$ cat src/rtl/uart_tx_fifo.sv
// Byte-wide transmit FIFO feeding an 8-bit UART serializer, 8N1 framing by default.
// Define UART_TX_PARITY_EN to insert an even-parity bit before the stop bit (11-bit frame).
module uart_tx_fifo #(
    parameter int CLKS_PER_BIT = 868,
    parameter int DEPTH        = 32,
    parameter int ADDR_W       = $clog2(DEPTH)
) (
    input  logic              clk,
    input  logic              rstn,
    input  logic              wr_en,
    input  logic [7:0]        data_i,
    output logic              tx,
    output logic              full,
    output logic              empty,
    output logic [ADDR_W:0]   level,
    output logic              busy,
    output logic              overflow
);
    localparam int                BAUD_W    = $clog2(CLKS_PER_BIT);
    localparam logic [BAUD_W-1:0] BAUD_LAST = BAUD_W'(CLKS_PER_BIT - 1);
    localparam logic [ADDR_W:0]   LEVEL_MAX = (ADDR_W + 1)'(DEPTH);

`ifdef UART_TX_PARITY_EN
    typedef enum logic [2:0] {IDLE, START, DATA, PARITY, STOP} state_t;
`else
    typedef enum logic [1:0] {IDLE, START, DATA, STOP} state_t;
`endif

    state_t              state_q, state_d;
    logic [BAUD_W-1:0]   baud_q, baud_d;
    logic [2:0]          bit_q, bit_d;
    logic [7:0]          shift_q, shift_d;
    logic [ADDR_W-1:0]   wr_ptr_q, wr_ptr_d;
    logic [ADDR_W-1:0]   rd_ptr_q, rd_ptr_d;
    logic [ADDR_W:0]     level_q, level_d;
    logic                full_q, full_d;
    logic                empty_q, empty_d;
    logic                busy_q, busy_d;
    logic                overflow_q, overflow_d;
    logic                tx_q, tx_d;
`ifdef UART_TX_PARITY_EN
    logic                par_q, par_d;
`endif
    logic [7:0]          mem_q [DEPTH];
    logic [7:0]          head;
    logic                push, pop, baud_last;

    assign push      = wr_en && !full_q;
    assign head      = mem_q[rd_ptr_q];
    assign baud_last = (baud_q == BAUD_LAST);

    always_comb begin
        state_d = state_q;
        baud_d  = baud_q;
        bit_d   = bit_q;
        shift_d = shift_q;
        pop     = 1'b0;
`ifdef UART_TX_PARITY_EN
        par_d   = par_q;
`endif
        case (state_q)
            IDLE: begin
                if (!empty_q) begin
                    pop     = 1'b1;
                    state_d = START;
                    baud_d  = '0;
                end
            end
            START: begin
                if (baud_last) begin
                    state_d = DATA;
                    baud_d  = '0;
                    bit_d   = '0;
                end else begin
                    baud_d = baud_q + 1'b1;
                end
            end
            DATA: begin
                if (baud_last) begin
                    baud_d  = '0;
                    shift_d = {1'b0, shift_q[7:1]};
                    bit_d   = bit_q + 1'b1;
                    if (bit_q == 3'd7) begin
`ifdef UART_TX_PARITY_EN
                        state_d = PARITY;
`else
                        state_d = STOP;
`endif
                    end
                end else begin
                    baud_d = baud_q + 1'b1;
                end
            end
`ifdef UART_TX_PARITY_EN
            PARITY: begin
                if (baud_last) begin
                    state_d = STOP;
                    baud_d  = '0;
                end else begin
                    baud_d = baud_q + 1'b1;
                end
            end
`endif
            STOP: begin
                if (baud_last) begin
                    baud_d = '0;
                    // Chain straight into the next start bit so bursts leave no idle gap.
                    if (!empty_q) begin
                        pop     = 1'b1;
                        state_d = START;
                    end else begin
                        state_d = IDLE;
                    end
                end else begin
                    baud_d = baud_q + 1'b1;
                end
            end
            default: state_d = IDLE;
        endcase
        if (pop) begin
            shift_d = head;
`ifdef UART_TX_PARITY_EN
            par_d   = ^head;
`endif
        end
    end

    // The line follows the current state one cycle late, keeping it a clean flop output.
    always_comb begin
        tx_d = 1'b1;
        case (state_q)
            START:   tx_d = 1'b0;
            DATA:    tx_d = shift_q[0];
`ifdef UART_TX_PARITY_EN
            PARITY:  tx_d = par_q;
`endif
            default: tx_d = 1'b1;
        endcase
    end

    always_comb begin
        wr_ptr_d = push ? wr_ptr_q + 1'b1 : wr_ptr_q;
        rd_ptr_d = pop  ? rd_ptr_q + 1'b1 : rd_ptr_q;
        case ({push, pop})
            2'b10:   level_d = level_q + 1'b1;
            2'b01:   level_d = level_q - 1'b1;
            default: level_d = level_q;
        endcase
        full_d     = (level_d == LEVEL_MAX);
        empty_d    = (level_d == '0);
        busy_d     = (state_d != IDLE);
        overflow_d = overflow_q | (wr_en & full_q);
    end

    always_ff @(posedge clk or negedge rstn) begin
        if (!rstn) begin
            state_q    <= IDLE;
            baud_q     <= '0;
            bit_q      <= '0;
            shift_q    <= '0;
            wr_ptr_q   <= '0;
            rd_ptr_q   <= '0;
            level_q    <= '0;
            full_q     <= 1'b0;
            empty_q    <= 1'b1;
            busy_q     <= 1'b0;
            overflow_q <= 1'b0;
            tx_q       <= 1'b1;
`ifdef UART_TX_PARITY_EN
            par_q      <= 1'b0;
`endif
        end else begin
            state_q    <= state_d;
            baud_q     <= baud_d;
            bit_q      <= bit_d;
            shift_q    <= shift_d;
            wr_ptr_q   <= wr_ptr_d;
            rd_ptr_q   <= rd_ptr_d;
            level_q    <= level_d;
            full_q     <= full_d;
            empty_q    <= empty_d;
            busy_q     <= busy_d;
            overflow_q <= overflow_d;
            tx_q       <= tx_d;
`ifdef UART_TX_PARITY_EN
            par_q      <= par_d;
`endif
        end
    end

    always_ff @(posedge clk) begin
        if (push) mem_q[wr_ptr_q] <= data_i;
    end

    assign tx       = tx_q;
    assign full     = full_q;
    assign empty    = empty_q;
    assign level    = level_q;
    assign busy     = busy_q;
    assign overflow = overflow_q;
endmodule

$ cat config.mk
export PLATFORM = ihp-sg13g2
export DESIGN_NAME = uart_tx_fifo
export DESIGN_NICKNAME = d
export VERILOG_FILES = /design/src/rtl/uart_tx_fifo.sv
export SDC_FILE = /design/constraint.sdc
export NUM_CORES = 1
export LEC_CHECK = 0
export BUFFER_PORTS_ARGS = -buffer_cell sg13g2_buf_4
export CAP_MARGIN = 20
export CORE_ASPECT_RATIO = 1.1
export CORE_MARGIN = 20
export CORE_UTILIZATION = 30
export CTS_CLUSTER_SIZE = 6
export DETAILED_ROUTE_END_ITERATION = 10
export PLACE_DENSITY = 0.47
export SLEW_MARGIN = 30
export SYNTH_ARGS = -nofsm -noshare
export SYNTH_HDL_FRONTEND = slang
export SYNTH_SLANG_ARGS = --single-unit
$ cat constraint.sdc
create_clock -name clk -period 1.2 [get_ports clk]
set_input_delay 0.18 -clock clk [delete_from_list [all_inputs] [get_ports clk]]
set_output_delay 0.18 -clock clk [all_outputs]
set_load 0.005 [all_outputs]
==> results.tsv, run 1 <==
metric	value	unit
antenna_found_initial	0	
max_stage_delay	0.24	ns
seq_power_share	54.2	%
pwr_density_cell	1120	nW/um2
cp_cell_sequence	buf_4, buf_8, mux4_1, mux4_1, mux2_1, mux2_1	
min_period_over_period	109	%
violations	setup timing	
die_h	349	um
tightest_slew	0.298	ns
route.detailed.drc	0	
nets	1506	
pwr-share-comb	15.5	%
drv_fanout	0	
syn_to_final_growth	27.7	%
worst_clock_skew	0.00544	ns
antennaDiodeCount	0	
crit_fanout	8	
intPower	0.0305	W
final-hold-violation-count	0	
dr.pass1.iters	4	
yosysSeqAreaShare	56.4	%
core	86000	um2
crit_buf_inv	2	
port_buffers	21	
crit_required	1.37	ns
endpoint_kind	flop	
grt.total_usage	5.95	%
vias	8744	
cts_tree	done	
root_buffer	buf_16	
start_util	30.3	%
layout_setup_ws	-0.113	ns
cts_sinks	300	
maxCapViolCount	0	
setup_viol	115	
max_freq	762	MHz
period_needed	1.31	ns
syn_area	26100	um2
routabilityCongestion	0.457	
cts_made_buffers	59	
p_sw_share	18.3	%
drive_above_1_share	17.0	%
dp_cells	1402	
yosysWarnings	1	
post-dp-hpwl	35900	um
peakVddDrop	14.9	mV
globalRouteOverflowTotal	0	
ant_nets	0	
criticalPathCategory	reg -> reg	
total_power	0.0373	W
drv_slew	0	
dp_slack	-0.216	ns
taps	0	
arrival	1.48	ns
critPathTopFamily	multiplexers	
vias_per_cell	5.83	
row_count	81	
p_leak	3560	nW
slew_headroom	88.1	%
io_pins	22	
yosys.cell_types.count	40	
grt_pass1_vias	9577	
clk_pin_slew	0.02	ns
p_switching	0.00684	W
clockBufferDepth	3	
outcome	finished, violations left	
cp-start-kind	flop	
grt_start_max_net_pins	9	
synthCells	1046	
avgRoutedWirePerCell	33.5	um
instances_no_fill	1499	
htree_levels	3	
rsz0062_at_grt	true	
hp-class	in -> reg	
yosys_register_bits	300	
dieArea	112000	um2
routed_wl	50200	um
pwr-share-clk	30.3	%
syn_area_per_cell	24.9	um2
grt_pass1_wl	74500	um
die-width	321	um
clk_latency	0.28	ns
drtIter0Drc	332	
critPathSlowestCell	dfrbpq_2	
==> cells in the mapped netlist (all sizes together) <==
| cell type | instances | area, um2 |
|---|---|---|
| a21o | 5 | 65.3 |
| a21oi | 11 | 99.8 |
| a221oi | 2 | 29.0 |
| a22oi | 19 | 206 |
| and2 | 11 | 102 |
| and3 | 3 | 38.1 |
| and4 | 5 | 76.2 |
| buf | 119 | 1140 |
| dfrbpq | 300 | 14700 |
| inv | 11 | 59.9 |
| mux2 | 267 | 4840 |
| mux4 | 69 | 2630 |
| nand2 | 26 | 192 |
| nand2b | 27 | 245 |
| nand3 | 15 | 136 |
| nand3b | 1 | 12.7 |
| nand4 | 3 | 32.7 |
| nor2 | 45 | 337 |
| nor2b | 16 | 156 |
| nor3 | 3 | 34.5 |
| nor4 | 6 | 87.1 |
| o21ai | 52 | 472 |
| or2 | 9 | 81.6 |
| or3 | 1 | 12.7 |
| or4 | 2 | 29.0 |
| tiehi | 1 | 7.26 |
| xnor2 | 13 | 189 |
| xor2 | 4 | 58.1 |
==> final cells by class <==
class,instances,area [um2]
clock buffers,65,2950
fillers,5084,52700
inverters,11,59.9
multi-input cells,615,10300
flip-flops and latches,300,14700
tie cells,256,1860
repair buffers,252,3410
==> metal layers <==
metal | GRT usage (%) | up-vias | wire, um
Metal1 | - | 4725 | -
Metal2 | 14.5 | 3957 | 26800
Metal3 | 9.79 | 58 | 22700
Metal4 | 0 | 4 | 627
Metal5 | 0 | - | 13
==> worst paths after layout <==
check	start	end	slack, ns	cells past startpoint
max reg2reg	rd_ptr_q[0]	shift_q[2]	-0.11	6
max in group asynchronous	rstn	wr_ptr_q[4]	0.76	3
min	wr_en	overflow	0.09	2
min in group asynchronous	rstn	level[1]	0.10	1
min reg2reg	overflow	overflow	0.29	1
max	rd_ptr_q[0]	shift_q[2]	-0.11	6
==> flip-flops by register name, indices dropped and copies added (netlist names) <==
signal	count
baud_q	10
bit_q	3
busy	1
empty	1
full	1
level	6
mem_q	256
overflow	1
rd_ptr_q	5
shift_q	8
state_q	2
tx	1
wr_ptr_q	5
==> power by group through the flow <==
stage / clock, W / combinational, W / sequential [W]
finish: 0.0113 / 0.00579 / 0.0202
global placement: 0 / 0.00542 / 0.0204
detailed placement: 0 / 0.00546 / 0.0204
global route: 0.0118 / 0.00633 / 0.0206
CTS: 0.0114 / 0.00568 / 0.0203
floorplan: 0 / 0.00416 / 0.0198
==> what timing repair did <==
action,CTS,global route
hold buffers,0,0
endpoints found under the setup margin,268,279
setup buffers,21,14
pin swaps,22,27
resized for setup,51,48
==> layout by cell type, fill, tap and decap left out, types with 26 or more instances in the layout <==
master	n
buf_1	120
o21ai_1	52
buf_16	74
nand2b_1	26
mux2_1	267
mux4_1	69
buf_4	26
tiehi	256
nor2_2	27
dfrbpq_1	296
buf_8	60
buf_2	37
==> through the flow <==
step / instance area [um2] / util, % / hold WS (ns) / setup TNS [ns]
after floorplan: 27900 / - / 0.266 / -0.0132
final: 33300 / 38.7 / 0.0931 / -2.09
after global routing: 33300 / 38.7 / 0.0436 / -15.85
after detailed placement: 29500 / 34.4 / 0.283 / -41.98
after global placement: 29500 / 34.4 / 0.277 / -40.44
after CTS: 32900 / 38.3 / 0.0464 / -2.93
==> logic make-up after synthesis <==
logic type / Yosys count / synth area share [%]
AND/OR/NAND/NOR: 173 / 6.04
flip-flops: 300 / 56.4
multiplexers: 336 / 28.7
AO/OA/AOI/OAI: 89 / 3.35
other: 1 / 0.0278
buffers and inverters: 130 / 4.59
XOR/XNOR: 17 / 0.947
Note: power is estimated with default switching activity, not from simulation.
==> run 2, diff against run 1 <==
--- a/config.mk
+++ b/config.mk
@@ -14,3 +14,3 @@
 export DETAILED_ROUTE_END_ITERATION = 10
-export PLACE_DENSITY = 0.47
+export PLACE_DENSITY = 0.45
 export SLEW_MARGIN = 30
==> constraint.sdc (replaced) <==
create_clock -name clk -period 1.5 [get_ports clk]
set_input_delay 0.15 -clock clk [delete_from_list [all_inputs] [get_ports clk]]
set_output_delay 0.15 -clock clk [all_outputs]
set_load 0.005 [all_outputs]
==> run 2 against run 1 <==
Against the previous run:
- the run now ends clean
- critical path depth rose by 2
- clock power fell by 20%
- worst setup slack improved by 0.22 ns
- total power fell by 21%
- clock skew fell by 0.0015 ns
- clock-buffer cell count did not move
- hold slack got worse by 0.036 ns
- sequential power fell by 20%
- via count fell by 2.1%
- first-iteration DRC count fell by 34%
- largest cell class unchanged
- largest power group unchanged
- highest routed layer is now Metal4
==> results.tsv, run 2 (synthesized netlist as in run 1, its figures left out) <==
metric	value	unit	change
routabilityCongestion	0.455		was 0.457
arrival	1.56	ns	was 1.48 ns
reg_top3	mem_q x256, baud_q x10, shift_q x8		unchanged
cts_setup_buffers	0		was 21
hp-class	in -> reg		unchanged
wl_metal4	352	um	was 627 um
p_leak	3620	nW	was 3560 nW
endpoint_kind	flop		unchanged
min_period_over_period	93.1	%	was 109%
setup_viol	0		was 115
seq_power_share	55.2	%	was 54.2%
syn_to_final_growth	21.7	%	was 27.7%
dp_slack	0.0622	ns	was -0.216 ns
peakVddDrop	10.4	mV	was 14.9 mV
grt_start_max_net_pins	9		unchanged
final_common_cell	dfrbpq_1		unchanged
globalRouteOverflowTotal	0		unchanged
pwr_density_cell	927	nW/um2	was 1120 nW/um2
grt_pass1_vias	9475		was 9577
ctsHoldBuffers	0		unchanged
criticalPathCategory	reg -> reg		unchanged
crit_required	1.66	ns	was 1.37 ns
clockBufferDepth	3		unchanged
maxCapViolCount	0		unchanged
row_count	81		unchanged
avgRoutedWirePerCell	34.8	um	was 33.5 um
dpl-instance-area	28800	um2	was 29500 um2
outcome	finished clean		was finished, violations left
die-width	321	um	unchanged
cts_tree	done		unchanged
io_pins	22		unchanged
slew_headroom	85.1	%	was 88.1%
p_switching	0.00533	W	was 0.00684 W
worstSetupStartpoint	full		was rd_ptr_q[0]
final-hold-violation-count	0		unchanged
cts_made_buffers	59		unchanged
period_needed	1.40	ns	was 1.31 ns
regArea	14700	um2	about the same
finalInstanceArea	31700	um2	was 33300 um2
tightest_slew	0.374	ns	was 0.298 ns
drive_above_1_share	11.5	%	was 17.0%
grt_pass1_wl	73400	um	was 74500 um
start_util	30.3	%	unchanged
rsz0062_at_grt	false		was true
dr_wl_metal3	23100	um	was 22700 um
n_fill_cell	5219		was 5084
p_sw_share	18.1	%	was 18.3%
hold_start	wr_en		unchanged
core	86000	um2	unchanged
fin_tns_setup	0	ns	was -2.09 ns
grt.total_usage	5.83	%	was 5.95%
drv_fanout	0		unchanged
dr.pass1.iters	4		unchanged
multi_input_area	10200	um2	was 10300 um2
route.detailed.drc	0		unchanged
drtIter0Drc	219		was 332
max_freq	716	MHz	was 762 MHz
final_cell_mix	dfrbpq_1 (300), mux2_1 (267), tiehi (256)		was dfrbpq_1 (296), mux2_1 (267), tiehi (256)
cts_sinks	300		unchanged
drv_slew	0		unchanged
largest_register_ffs	256		unchanged
post-dp-hpwl	35700	um	was 35900 um
post_cts_resize_count	0		was 51
port_buffers	21		unchanged
vias	8558		was 8744
wirelength_metal2	25800	um	was 26800 um
antenna_found_initial	0		unchanged
intPower	0.0241	W	was 0.0305 W
clk_latency	0.28	ns	about the same
crit_fanout	5		was 8
r2r_start	full		was rd_ptr_q[0]
taps	0		unchanged
layout_setup_ws	0.103	ns	was -0.113 ns
antennaDiodeCount	0		unchanged
worst_clock_skew	0.00395	ns	was 0.00544 ns
regMostFlops	mem_q		unchanged
dieArea	112000	um2	unchanged
pwr-share-comb	14.1	%	was 15.5%
pwr-share-clk	30.7	%	was 30.3%
vias_per_cell	6.06		was 5.83
routed_wl	49200	um	was 50200 um
nets	1420		was 1506
die_h	349	um	unchanged
root_buffer	buf_16		unchanged
htree_levels	3		unchanged
clk_pin_slew	0.02	ns	about the same
ant_nets	0		unchanged
whs	0.0570	ns	was 0.0931 ns
cp-start-kind	flop		unchanged
==> run 2: cell types whose count changed in the layout (fill, tap and decap cells not counted), moves of 11 or more <==
cell | before | now
nor2_2 | 27 | 3
buf_1 | 120 | 83
buf_4 | 26 | 37
buf_2 | 37 | 16
buf_8 | 60 | 30
nor2_1 | 18 | 42
==> run 2: power by group through the flow <==
stage	clock (W)	combinational [W]	sequential, W
final	0.00903	0.00415	0.0162
after global routing	0.00946	0.00459	0.0165
after CTS	0.00915	0.00423	0.0163
after detailed placement	0	0.00418	0.0164
after global placement	0	0.00416	0.0164
after floorplan	0	0.00333	0.0158
==> run 2: area by class of cell <==
| type | count | share of cell area, % |
|---|---|---|
| flip-flops and latches | 300 | 46.3 |
| multi-input cells | 615 | 32.0 |
| clock buffers | 65 | 9.29 |
| repair buffers | 166 | 6.28 |
| tie cells | 256 | 5.86 |
| inverters | 11 | 0.189 |
==> run 2: worst paths after layout <==
path                              end  slack, ns  cells past startpoint
setup / recovery                 full       0.10                      8
setup reg to reg                 full       0.10                      8
min in group asynchronous  shift_q[6]       0.07                      1
max in group asynchronous   baud_q[3]       0.96                      3
hold reg to reg              overflow       0.28                      1
hold / removal               overflow       0.06                      2
==> run 2: worst max-delay path, cell delays in order (launching register included) <==
cell and delay (ns):
dfrbpq_1 0.19, nor2b_1 0.13, buf_8 0.12, buf_1 0.12, or2_1 0.15, or4_1 0.14, nand3_1 0.09, o21ai_1 0.15
and4_1 0.18
==> run 2: metrics by stage <==
step / std cells / util [%] / power (W)
5_1_grt: 1413 / 36.9 / 0.0305
3_3_place_gp: 1348 / 33.5 / 0.0205
4_1_cts: 1413 / 36.9 / 0.0297
6_report: 1413 / 36.9 / 0.0294
2_1_floorplan: 1301 / - / 0.0191
3_5_place_dp: 1348 / 33.5 / 0.0205
==> run 2: per-layer routing <==
layer | vias up | track usage (%) | share of wire [%]
Metal5 | - | 0 | 0
Metal4 | 0 | 0 | 0.72
Metal2 | 3938 | 13.8 | 52
Metal1 | 4560 | - | -
Metal3 | 60 | 9.87 | 47
==> run 3, diff against run 2 <==
MAX_ROUTING_LAYER = Metal4   (was not set)
==> run 3 against run 2 <==
Against the previous run:
- total power about the same
- clock-buffer cell count unchanged
- clock skew rose by 0.0011 ns
- critical path type unchanged
- largest cell class unchanged
==> results.tsv, run 3 (synthesized netlist as in run 1, its figures left out) <==
metric	value	unit	change
ctsHoldBuffers	0		unchanged
ant_nets	0		unchanged
nets	1420		unchanged
drive_above_1_share	11.5	%	unchanged
n_fill_cell	5219		unchanged
hp-class	in -> reg		unchanged
reg_top3	mem_q x256, baud_q x10, shift_q x8		unchanged
critPathSlowestCell	dfrbpq_1		unchanged
drtIter0Drc	229		was 219
dr.pass1.iters	4		unchanged
arrival	1.56	ns	about the same
cp-start-kind	flop		unchanged
cts_sinks	300		unchanged
port_buffers	21		unchanged
min_period_over_period	93.2	%	was 93.1%
crit_required	1.66	ns	about the same
drv_fanout	0		unchanged
dp_slack	0.0622	ns	unchanged
criticalPathCategory	reg -> reg		unchanged
avgRoutedWirePerCell	34.8	um	about the same
routed_wl	49200	um	about the same
max_stage_delay	0.19	ns	about the same
final_common_cell	dfrbpq_1		unchanged
syn_to_final_growth	21.7	%	unchanged
critPathTopFamily	simple AND/OR/NAND/NOR gates		unchanged
clockBufferDepth	3		unchanged
crit_fanout	5		unchanged
peakVddDrop	10.4	mV	about the same
post-dp-hpwl	35700	um	unchanged
worst_clock_skew	0.00509	ns	was 0.00395 ns
dieArea	112000	um2	unchanged
rsz0062_at_grt	false		unchanged
htree_levels	3		unchanged
p_leak	3620	nW	unchanged
io_pins	22		unchanged
die-width	321	um	unchanged
row_count	81		unchanged
grt.total_usage	8.06	%	was 5.83%
cts_tree	done		unchanged
drv_slew	0		unchanged
period_needed	1.40	ns	about the same
antenna_found_initial	0		unchanged
clk_pin_slew	0.02	ns	about the same
final_cell_mix	dfrbpq_1 (300), mux2_1 (267), tiehi (256)		unchanged
layout_setup_ws	0.102	ns	was 0.103 ns
start_util	30.3	%	unchanged
cts_made_buffers	59		unchanged
root_buffer	buf_16		unchanged
setup_viol	0		unchanged
clk_latency	0.28	ns	about the same
slew_headroom	85.4	%	was 85.1%
routabilityCongestion	0.556		was 0.455
endpoint_kind	flop		unchanged
fin_util	36.9	%	unchanged
taps	0		unchanged
core	86000	um2	unchanged
cts_setup_buffers	0		unchanged
die_h	349	um	unchanged
antennaDiodeCount	0		unchanged
cp_cell_sequence	nor2b_1, buf_8, buf_1, or2_1, or4_1, nand3_1, o21ai_1, and4_1		unchanged
grt_start_max_net_pins	9		unchanged
post_cts_resize_count	0		unchanged
maxCapViolCount	0		unchanged
grt_pass1_wl	73500	um	was 73400 um
pwr_density_cell	928	nW/um2	was 927 nW/um2
crit_buf_inv	2		unchanged
vias	8553		was 8558
fin_tns_setup	0	ns	unchanged
route.detailed.drc	0		unchanged
tightest_slew	0.366	ns	was 0.374 ns
largest_register_ffs	256		unchanged
regMostFlops	mem_q		unchanged
final-hold-violation-count	0		unchanged
vias_per_cell	6.05		was 6.06
globalRouteOverflowTotal	0		unchanged
outcome	finished clean		unchanged
max_freq	715	MHz	was 716 MHz
grt_pass1_vias	9544		was 9475
-- run 3: cell counts in the layout (fill, tap and decap cells not counted) --
Identical to the previous run, type by type.
-- run 3: worst paths after layout --
| path | start | end | slack, ns | cells past startpoint |
|---|---|---|---|---|
| worst max-delay path | full | full | 0.10 | 8 |
| worst min-delay path | wr_en | overflow | 0.06 | 2 |
| worst max register to register | full | full | 0.10 | 8 |
| worst min register to register | overflow | overflow | 0.28 | 1 |
| max in group asynchronous | rstn | baud_q[3] | 0.95 | 3 |
| min in group asynchronous | rstn | shift_q[6] | 0.07 | 1 |
-- run 3: final cells by class --
class                      count  area [um2]  area share (%)
clock buffer                  65        2950            9.29
inverter                      11        59.9           0.189
multi-input combinational    615       10200            32.0
sequential                   300       14700            46.3
tie                          256        1860            5.86
timing repair buffer         166        1990            6.28
-- run 3: power by group --
group	switching, W	total, W	internal (W)
sequential	0.00114	0.0162	0.0151
clock	0.00276	0.00904	0.00628
combinational	0.00146	0.00415	0.00270
total	0.00535	0.0294	0.0241
-- run 3: layer usage --
| metal | global-route usage, % | wire [um] | share of wire [%] |
|---|---|---|---|
| Metal5 | - | 0 | 0 |
| Metal2 | 13.8 | 25700 | 52 |
| Metal3 | 9.87 | 23100 | 47 |
| Metal4 | 0.0266 | 394 | 0.80 |
-- run 3: per-stage QoR --
stage | std cells | area (um2) | total power [W] | hold WS, ns
floorplan | 1301 | 27900 | 0.0191 | 0.247
global placement | 1348 | 28800 | 0.0205 | 0.282
detailed placement | 1348 | 28800 | 0.0205 | 0.279
CTS | 1413 | 31700 | 0.0297 | 0.000415
global route | 1413 | 31700 | 0.0305 | 0.00824
finish | 1413 | 31700 | 0.0294 | 0.0569
